[src/rtl/dbus_uncached_bridge.sv]
// Uncached data-bus bridge: accepts one memory-stage dbus request, folds the
// kseg0/kseg1 virtual address to physical, issues it as a single-beat cbus
// transaction and returns load data / store completion. One transaction at a time.
module dbus_uncached_bridge #(
    parameter bit PADDR_MAP = 1'b1,
    parameter int DATA_W    = 32
) (
    input  logic              clk,
    input  logic              reset,
    input  logic              dreq_valid,
    input  logic [31:0]       dreq_addr,
    input  logic [2:0]        dreq_size,
    input  logic [3:0]        dreq_strobe,
    input  logic [DATA_W-1:0] dreq_data,
    output logic              dresp_addr_ok,
    output logic              dresp_data_ok,
    output logic [DATA_W-1:0] dresp_data,
    output logic              creq_valid,
    output logic              creq_is_write,
    output logic [2:0]        creq_size,
    output logic [31:0]       creq_addr,
    output logic [3:0]        creq_strobe,
    output logic [DATA_W-1:0] creq_data,
    output logic [3:0]        creq_len,
    input  logic              cresp_ready,
    input  logic              cresp_last,
    input  logic [DATA_W-1:0] cresp_data
);

    typedef enum logic [1:0] {
        IDLE = 2'd0,
        REQ  = 2'd1,
        RESP = 2'd2
    } state_t;

    state_t            state;
    state_t            state_next;

    logic [31:0]       addr_q;
    logic [2:0]        size_q;
    logic [3:0]        strobe_q;
    logic [DATA_W-1:0] data_q;
    logic [DATA_W-1:0] rbuf_q;
    logic              is_write_q;

    logic [31:0]       paddr;
    logic              accept;
    logic              beat_done;

    // Fold kseg0/kseg1 onto the low 512 MiB of physical space; everything else passes through.
    always_comb begin
        paddr = dreq_addr;
        if (PADDR_MAP && ((dreq_addr[31:29] == 3'b100) || (dreq_addr[31:29] == 3'b101))) begin
            paddr = {3'b000, dreq_addr[28:0]};
        end
    end

    // Next-state and handshake decode; addr_ok is only ever raised while idle.
    always_comb begin
        state_next    = state;
        dresp_addr_ok = 1'b0;
        dresp_data_ok = 1'b0;
        creq_valid    = 1'b0;
        accept        = 1'b0;
        beat_done     = 1'b0;
        case (state)
            IDLE: begin
                dresp_addr_ok = dreq_valid;
                accept        = dreq_valid;
                if (dreq_valid) begin
                    state_next = REQ;
                end
            end
            REQ: begin
                creq_valid = 1'b1;
                if (cresp_ready && cresp_last) begin
                    beat_done  = 1'b1;
                    state_next = RESP;
                end
            end
            RESP: begin
                dresp_data_ok = 1'b1;
                state_next    = IDLE;
            end
            default: begin
                state_next = IDLE;
            end
        endcase
    end

    // State register; reset abandons any in-flight cbus beat.
    always_ff @(posedge clk) begin
        if (reset) begin
            state <= IDLE;
        end else begin
            state <= state_next;
        end
    end

    // Request latch: captured at accept so the cbus side is stable for the whole REQ state.
    always_ff @(posedge clk) begin
        if (reset) begin
            addr_q     <= 32'd0;
            size_q     <= 3'd0;
            strobe_q   <= 4'd0;
            data_q     <= '0;
            is_write_q <= 1'b0;
        end else if (accept) begin
            addr_q     <= paddr;
            size_q     <= dreq_size;
            strobe_q   <= dreq_strobe;
            data_q     <= dreq_data;
            is_write_q <= |dreq_strobe;
        end
    end

    // Read buffer: only loads overwrite it, so after a store it still shows the last load word.
    always_ff @(posedge clk) begin
        if (reset) begin
            rbuf_q <= '0;
        end else if (beat_done && !is_write_q) begin
            rbuf_q <= cresp_data;
        end
    end

    assign creq_is_write = is_write_q;
    assign creq_size     = size_q;
    assign creq_addr     = addr_q;
    assign creq_strobe   = strobe_q;
    assign creq_data     = data_q;
    assign creq_len      = 4'd0;
    assign dresp_data    = rbuf_q;

endmodule

[config.mk]
export PLATFORM = asap7
export DESIGN_NAME = dbus_uncached_bridge
export DESIGN_NICKNAME = d
export VERILOG_FILES = /design/src/rtl/dbus_uncached_bridge.sv
export SDC_FILE = /design/constraint.sdc
export NUM_CORES = 1
export LEC_CHECK = 0
export BUFFER_PORTS_ARGS = -buffer_cell BUFx4_ASAP7_75t_R
export CAP_MARGIN = 20
export CORE_ASPECT_RATIO = 0.9
export CORE_MARGIN = 2
export CORE_UTILIZATION = 28
export CORNER = TC
export CTS_BUF_LIST = BUFx4_ASAP7_75t_R BUFx8_ASAP7_75t_R
export CTS_CLUSTER_DIAMETER = 30
export CTS_CLUSTER_SIZE = 28
export DETAILED_ROUTE_END_ITERATION = 8
export PLACE_DENSITY = 0.49
export SLEW_MARGIN = 10
export SYNTH_ARGS = -nofsm -noshare
export SYNTH_HDL_FRONTEND = slang
export SYNTH_SLANG_ARGS = --single-unit
[constraint.sdc]
# times in ps, capacitances in fF
create_clock -name clk -period 376 [get_ports clk]
set_clock_uncertainty 20 [all_clocks]
set_input_delay 56.4 -clock clk [delete_from_list [all_inputs] [get_ports clk]]
set_output_delay 56.4 -clock clk [all_outputs]
set_load 5 [all_outputs]
Word-level counts from Yosys, hierarchy flattened

Cells that the tools add are included.

Flip-flop bits (word level): 106
Input bits: 108
Logic and storage cells: 29
Output and inout port bits: 111

Multiplexer cells: 9
Equality and inequality tests: 6
Reduce and logical (&&, ||, !) cells: 7

Operators with widths:

| operator                                            | number |
|---|---|
| two-way mux 32 bit                                  | 1 |
| equality test 3 bit, second input constant          | 2 |
| two-way mux 1 bit                                   | 5 |
| two-way mux 2 bit                                   | 2 |
| inequality test 2 bit, second input constant        | 2 |
| one-hot mux 2 bit (2 select lines)                  | 1 |
| OR reduction 4 bit                                  | 1 |
| equality test 2 x 1 -> 1 bit, second input constant | 1 |
| equality test 2 bit, second input constant          | 1 |
| logical AND 1 bit                                   | 2 |
| zero test 2 bit                                     | 1 |
| AND reduction 2 bit                                 | 1 |
| zero test 1 bit                                     | 1 |
| logical OR 1 bit                                    | 1 |

Depth between registers and ports, before layout

Gate-level depths: netlist (run 1).

Depth after elaboration: 4
Mapped depth: 6
Gate-level depth less buffers: 4

Worst setup path before layout (run 1)

OpenSTA, ideal clock, no wires.

Path kind: reg2out
Start point: register state[0]
End point: output port dresp_addr_ok
Required time: 299.6 ps
Cell stages (with the launch flop): 5
Slack: 142.8 ps
Arrival: 156.8 ps
Path through: DFFHQNx1 > NAND3x2 > BUFx6f > INVx4 > BUFx3

Word-level cells in the longest chain between the ends: 2

Ends and longest elaborated chain:

| element                  | RTL line | text |
|---|---|---|
| start: declaration       | 36       | `state_t state;` |
| start signal: assignment | 96       | `state <= state_next;` |
| zero test 2 bit          | 66       | `case (state)` |
| two-way mux 1 bit        | 66       |  |
| end: declaration         | 15       | `output logic dresp_addr_ok,` |

No other way between the ends.

Worst setup path in the final report (run 1)

Start point: register state[1]
End point: output port dresp_addr_ok

Same word-level chain as after synthesis.

==> results of run 1 <==
==> report_power, final <==
| group | internal [uW] | switching, uW |
|---|---|---|
| registers | 363 | 8.90 |
| logic | 103 | 105 |
| clock network | 62.2 | 109 |
==> worst max path at each step <==
stage,from,endpoint,cells past startpoint
after floorplan,state[0]$_SDFFE_PP0P_,dresp_addr_ok,4
after global placement,dreq_valid,creq_data[6]$_SDFFE_PP0P_,5
after detailed placement,dreq_valid,creq_size[2]$_SDFFE_PP0P_,5
after CTS,state[1]$_SDFFE_PP0P_,dresp_addr_ok,3
after global routing,state[1]$_SDFFE_PP0P_,dresp_addr_ok,3
final,state[1]$_SDFFE_PP0P_,dresp_addr_ok,3
==> worst max-delay path, stage by stage, from the launching register on <==
cell and delay (ps):
DFFHQNx1 79, NAND3x2 47, INVx4 31, BUFx4 43
==> logic make-up after synthesis <==
family                 after synthesis  share of synthesized area
AND/OR/NAND/NOR                    113                     0.1666
buffers and inverters              188                     0.1549
flip-flops                         106                     0.4646
other                                1                  0.0006575
AO/OA/AOI/OAI                      106                     0.2132
==> per-stage QoR <==
step,total power (uW),std cells,setup WS [ps],hold slack [ps],utilization
2_1_floorplan,516.4,517,142.8,36.44,-
3_3_place_gp,596.2,800,98.35,38.29,0.3839
3_5_place_dp,596.2,800,95.78,38.14,0.3839
4_1_cts,761.3,815,22.91,2.329,0.3905
5_1_grt,777.8,816,7.718,6.392,0.3909
6_report,751.6,816,29.19,11.79,0.3909
==> sequential cells by signal (all words and copies together) (netlist names) <==
register	count
creq_strobe	4
creq_size	3
creq_data	32
creq_addr	32
creq_is_write	1
state	2
dresp_data	32
==> cells in the mapped netlist <==
cell,instances
AND3x1,3
TIELOx1,1
NAND3x2,1
NAND2x1,2
BUFx2,35
OA211x2,71
DFFHQNx1,106
INVx1,138
BUFx3,1
AND5x1,32
OA21x2,3
INVx4,1
OR2x2,68
OR5x1,1
AND2x2,5
BUFx6f,5
OR4x2,1
AOI211x1,32
INVx2,2
BUFx4f,6
==> metal layers <==
layer,up-vias,global-route usage,share of wire
M4,119,0.05490,0.17
M2,2589,0.1224,0.37
M1,2048,-,-
M7,-,0,0
M5,2,0.02732,0.073
M6,0,0,0
M3,355,0.09549,0.38
==> area by class of cell <==
class                   instances  area share
well taps                     106     0.03423
inverters                     141     0.06926
clock inverters                 4    0.003713
clock buffers                  11     0.01324
multi-input cells             219      0.2798
tie cells                       4    0.001937
flip-flops and latches        106      0.3423
repair buffers                225      0.2556
==> repair_timing <==
item / 4_1_cts / 5_1_grt
hold endpoints to repair: 0 / 1
hold buffers: 0 / 1
setup buffers: 0 / 0
resized for setup: 0 / 0
==> impl_metrics.py, run 1 <==
metrics = {
    "power_and_ir_drop": {
        "cellLeakagePower_uw": 0.08642,
        "peakVddDrop_mv": 3.073,
        "pwr_density_cell_nw_per_um2": 8323,
    },
    "floorplan": {
        "ios": 219,
        "coreArea_sq_um": 231.0,
        "die_area_sq_um": 377.1,
        "row_count": 53,
        "fp.dieW_microns": 20.25,
        "initial_utilization": 0.2879,
        "die_h_microns": 18.62,
    },
    "clock_tree": {
        "clock-root-buffer": "BUFx4",
        "cts.sinks": 106,
        "cts_buffers": 9,
        "clockBufferDepth": 2,
        "htreeDepth": 3,
        "cts_tree": "built",
        "cts.clk_slew.worst_paths_ps": 30,
        "clk_latency_ps": 66,
    },
    "sta": {
        "slew_violations": 0,
        "worst_pin_slew_ps": 150.4,
        "timing.final.crit_share": 0.9224,
        "rsz0062_at_grt": "no",
        "period_minus_slack_ps": 346.8,
        "finalSetupTns_ps": 0,
        "hold_violations": 0,
        "max_freq_mhz": 2883,
        "setup_violations": 0,
        "slew_headroom": 0.5299,
    },
    "worst_setup_path": {
        "arrival_ps": 270,
        "cp.required_ps": 300,
        "r2r_end": "creq_size[2]$_SDFFE_PP0P_",
        "reg2regPathDepth": 4,
        "reg2reg_from": "state[1]$_SDFFE_PP0P_",
        "path_max_fanout": 21,
        "timing.reg2reg.setup_slack_ps": 77,
        "start_kind": "flip-flop",
        "criticalPathCategory": "flip-flop to output pin",
        "end_kind": "output pin",
    },
    "grt": {
        "overflow": 0,
        "grt_start_max_net_pins": 75,
        "globalRouteTotalUtil": 0.05995,
        "grt_first_pass_wirelength_microns": 2838,
        "grt_pass1_vias": 4952,
    },
    "hold_path": {
        "hold_depth": 3,
        "worstHoldStart": "dreq_addr[30]",
        "hold_path_end": "creq_addr[31]$_SDFFE_PP0P_",
        "min_path_type": "input port to flip-flop",
    },
    "cells_and_area": {
        "multi_input_area_sq_um": 25.27,
        "layout-drive-gt1-share": 0.5535,
        "mostFrequentLayoutCells": "224 x BUFx4, 137 x INVx1, 106 x DFFHQNx1, 71 x OA211x2, 68 x OR2x2",
        "design_area_sq_um": 90.31,
        "mostFrequentLayoutCell": "BUFx4",
        "regArea_sq_um": 30.91,
        "area_growth_pct": 35.74,
        "finalNetCount": 814,
        "n_antenna_cell": 0,
        "num-fill-cells": 1159,
    },
    "route": {
        "dr_wl_m4_microns": 321,
        "m3_length_microns": 736,
        "drc": 0,
        "via_per_inst": 6.266,
        "wl_microns": 1913,
        "dr.first_iter.drc_count": 112,
        "dr_total_vias": 5113,
        "wl_m2_microns": 715,
        "drtAntennaViolNets": 0,
        "first_pass_iters": 3,
        "wl_per_cell_microns": 2.344,
    },
    "synth": {
        "syn_inst": 514,
        "syn_avg_cell_area_sq_um": 0.1294,
        "synth-seq-cells": 106,
        "synth.area.top_cells": "DFFHQNx1 46%, OA211x2 12%, INVx1 9.1%",
        "synth_cell_types": 20,
        "yosysSeqAreaShare": 0.4646,
        "synth_top_cell_area_share": 0.4646,
        "syn-cell-area_sq_um": 66.53,
        "synth_top_cell_by_area": "DFFHQNx1",
        "yosysWarningCount": 1,
    },
    "place": {
        "gp_congestion": 0.5496,
        "placed_cell_area_sq_um": 88.70,
        "place_hpwl_microns": 1461,
        "port_buffers": 214,
    },
    "run": {
        "max_cap_viol_count": 0,
    },
    "run_status": {
        "status": "completed",
    },
}
No activity file was read; power rests on OpenSTA's default activity.
==> inputs of run 2 (changes only) <==
--- a/config.mk
+++ b/config.mk
@@ -15,7 +15,9 @@
 export CTS_CLUSTER_DIAMETER = 30
 export CTS_CLUSTER_SIZE = 28
 export DETAILED_ROUTE_END_ITERATION = 8
+export GPL_ROUTABILITY_DRIVEN = 0
 export PLACE_DENSITY = 0.49
+export SKIP_LAST_GASP = 1
 export SLEW_MARGIN = 10
 export SYNTH_ARGS = -nofsm -noshare
 export SYNTH_HDL_FRONTEND = slang
==> constraint.sdc (replaced) <==
# times in ps, capacitances in fF
create_clock -name clk -period 410 [get_ports clk]
set_clock_uncertainty 20 [all_clocks]
set_input_delay 61.5 -clock clk [delete_from_list [all_inputs] [get_ports clk]]
set_output_delay 61.5 -clock clk [all_outputs]
set_load 5 [all_outputs]
==> impl_metrics.py, run 2 (synthesis results as in run 1) <==
metrics = {
    "sta": {
        "finalSetupTns_ps": 0,
        "max_freq_mhz": 2868,
        "timing.final.crit_share": 0.8506,
        "slew_headroom": 0.3906,
        "hold_violations": 0,
        "rsz0062_at_grt": "no",
        "period_minus_slack_ps": 348.7,
        "setup_violations": 0,
        "worst_pin_slew_ps": 195.0,
        "slew_violations": 0,
    },
    "worst_setup_path": {
        "arrival_ps": 267,
        "cpMaxStageDelayCell": "DFFHQNx1",
        "path_cells": "NAND3x2, INVx4, BUFx4",
        "slowest_delay_ps": 75,
        "criticalPathCategory": "flip-flop to output pin",
        "reg2regPathDepth": 4,
        "reg2reg_from": "state[1]$_SDFFE_PP0P_",
        "start_kind": "flip-flop",
        "timing.reg2reg.setup_slack_ps": 87,
        "r2r_end": "dresp_data[9]$_SDFFE_PP0P_",
        "end_kind": "output pin",
        "path_max_fanout": 60,
        "cp.required_ps": 329,
    },
    "clock_tree": {
        "cts_tree": "built",
        "cts.clk_slew.worst_paths_ps": 28,
        "clock-root-buffer": "BUFx4",
        "cts.sinks": 106,
        "clockBufferDepth": 2,
        "cts-hold-fix-buffers": 0,
        "cts_setup_buffers": 0,
        "cts_buffers": 9,
        "cts_resized": 0,
        "htreeDepth": 3,
        "clk_latency_ps": 65,
    },
    "route": {
        "wl_per_cell_microns": 2.356,
        "dr_total_vias": 5011,
        "dr.first_iter.drc_count": 44,
        "drc": 0,
        "wl_microns": 1913,
        "via_per_inst": 6.171,
        "drtAntennaViolNets": 0,
        "first_pass_iters": 4,
    },
    "cells_and_area": {
        "n_antenna_cell": 0,
        "area_growth_pct": 34.89,
        "num-fill-cells": 1151,
        "mostFrequentLayoutCell": "BUFx4",
        "finalNetCount": 810,
        "mostFrequentLayoutCells": "224 x BUFx4, 137 x INVx1, 106 x DFFHQNx1, 71 x OA211x2, 68 x OR2x2",
        "layout-drive-gt1-share": 0.5510,
    },
    "power_and_ir_drop": {
        "peakVddDrop_mv": 2.558,
        "fin_total_pwr_uw": 689.2,
        "cellLeakagePower_uw": 0.08525,
        "pwr_density_cell_nw_per_um2": 7680,
    },
    "floorplan": {
        "ios": 219,
        "row_count": 53,
        "fp.dieW_microns": 20.25,
        "die_area_sq_um": 377.1,
        "coreArea_sq_um": 231.0,
        "die_h_microns": 18.62,
        "initial_utilization": 0.2879,
    },
    "hold_path": {
        "hold_depth": 2,
        "hold_path_end": "creq_addr[14]$_SDFFE_PP0P_",
        "min_path_type": "input port to flip-flop",
        "worstHoldStart": "dreq_addr[14]",
    },
    "run": {
        "max_cap_viol_count": 0,
    },
    "place": {
        "place_hpwl_microns": 1451,
        "port_buffers": 214,
    },
    "grt": {
        "globalRouteTotalUtil": 0.05962,
        "overflow": 0,
        "grt_start_max_net_pins": 74,
        "grt_pass1_vias": 4852,
        "grt_first_pass_wirelength_microns": 2816,
    },
    "run_status": {
        "status": "completed",
    },
}
run 2: cell types whose count changed in the layout (fill, tap and decap cells not counted), sizes merged:
| cell | previous run | this run |
|---|---|---|
| BUF | 236 | 232 |
run 2: critical path: cells and delay by family (launching register included):
kind	cells	cell delay (ps)
buffers and inverters	2	90
DFF	1	75
and+or+nand+nor	1	31
run 2: stage by stage:
stage | worst slack [ps] | utilization | cell area [sq um] | cells | hold slack, ps
CTS | 52.82 | 0.3884 | 89.74 | 812 | 7.766
global route | 45.13 | 0.3884 | 89.74 | 812 | 4.744
finish | 61.27 | 0.3884 | 89.74 | 812 | 11.65
detailed placement | 87.72 | 0.3818 | 88.21 | 797 | 38.07
global placement | 90.63 | 0.3818 | 88.21 | 797 | 38.29
floorplan | 171.7 | - | 66.66 | 517 | 36.44
run 2: layout make-up:
type,instances,area (sq um),area share
tie,4,0.1750,0.001950
tap,106,3.091,0.03444
clock inverter,4,0.3353,0.003737
clock buffer,11,1.196,0.01332
multi-input combinational,219,25.27,0.2816
inverter,141,6.255,0.06970
sequential,106,30.91,0.3444
timing repair buffer,221,22.51,0.2509
run 2: routing by layer:
metal,up-vias,wire length [microns],global-route usage
M1,2040,-,-
M2,2520,691,0.1158
M3,327,730,0.09596
M4,122,344,0.05972
M5,2,147,0.02743
M6,0,0,0
M7,-,0,0
run 2: how the worst max path moves through the flow:
stage | startpoint | depth (start not counted) | slack (ps) | end
5_1_grt | state[0]$_SDFFE_PP0P_ | 3 | 45 | dresp_addr_ok
3_5_place_dp | dreq_valid | 5 | 88 | creq_is_write$_SDFFE_PP0P_
6_report | state[0]$_SDFFE_PP0P_ | 3 | 61 | dresp_addr_ok
4_1_cts | state[0]$_SDFFE_PP0P_ | 3 | 53 | dresp_addr_ok
2_1_floorplan | state[0]$_SDFFE_PP0P_ | 4 | 172 | dresp_addr_ok
3_3_place_gp | dreq_valid | 5 | 91 | creq_is_write$_SDFFE_PP0P_
run 2: report_power, final:
part,switching [uW],internal [uW],leakage (uW)
sequential,8.03,333,0.0238
clock,101,57.1,0.00182
combinational,96.5,93.6,0.0596
total,206,483,0.0853
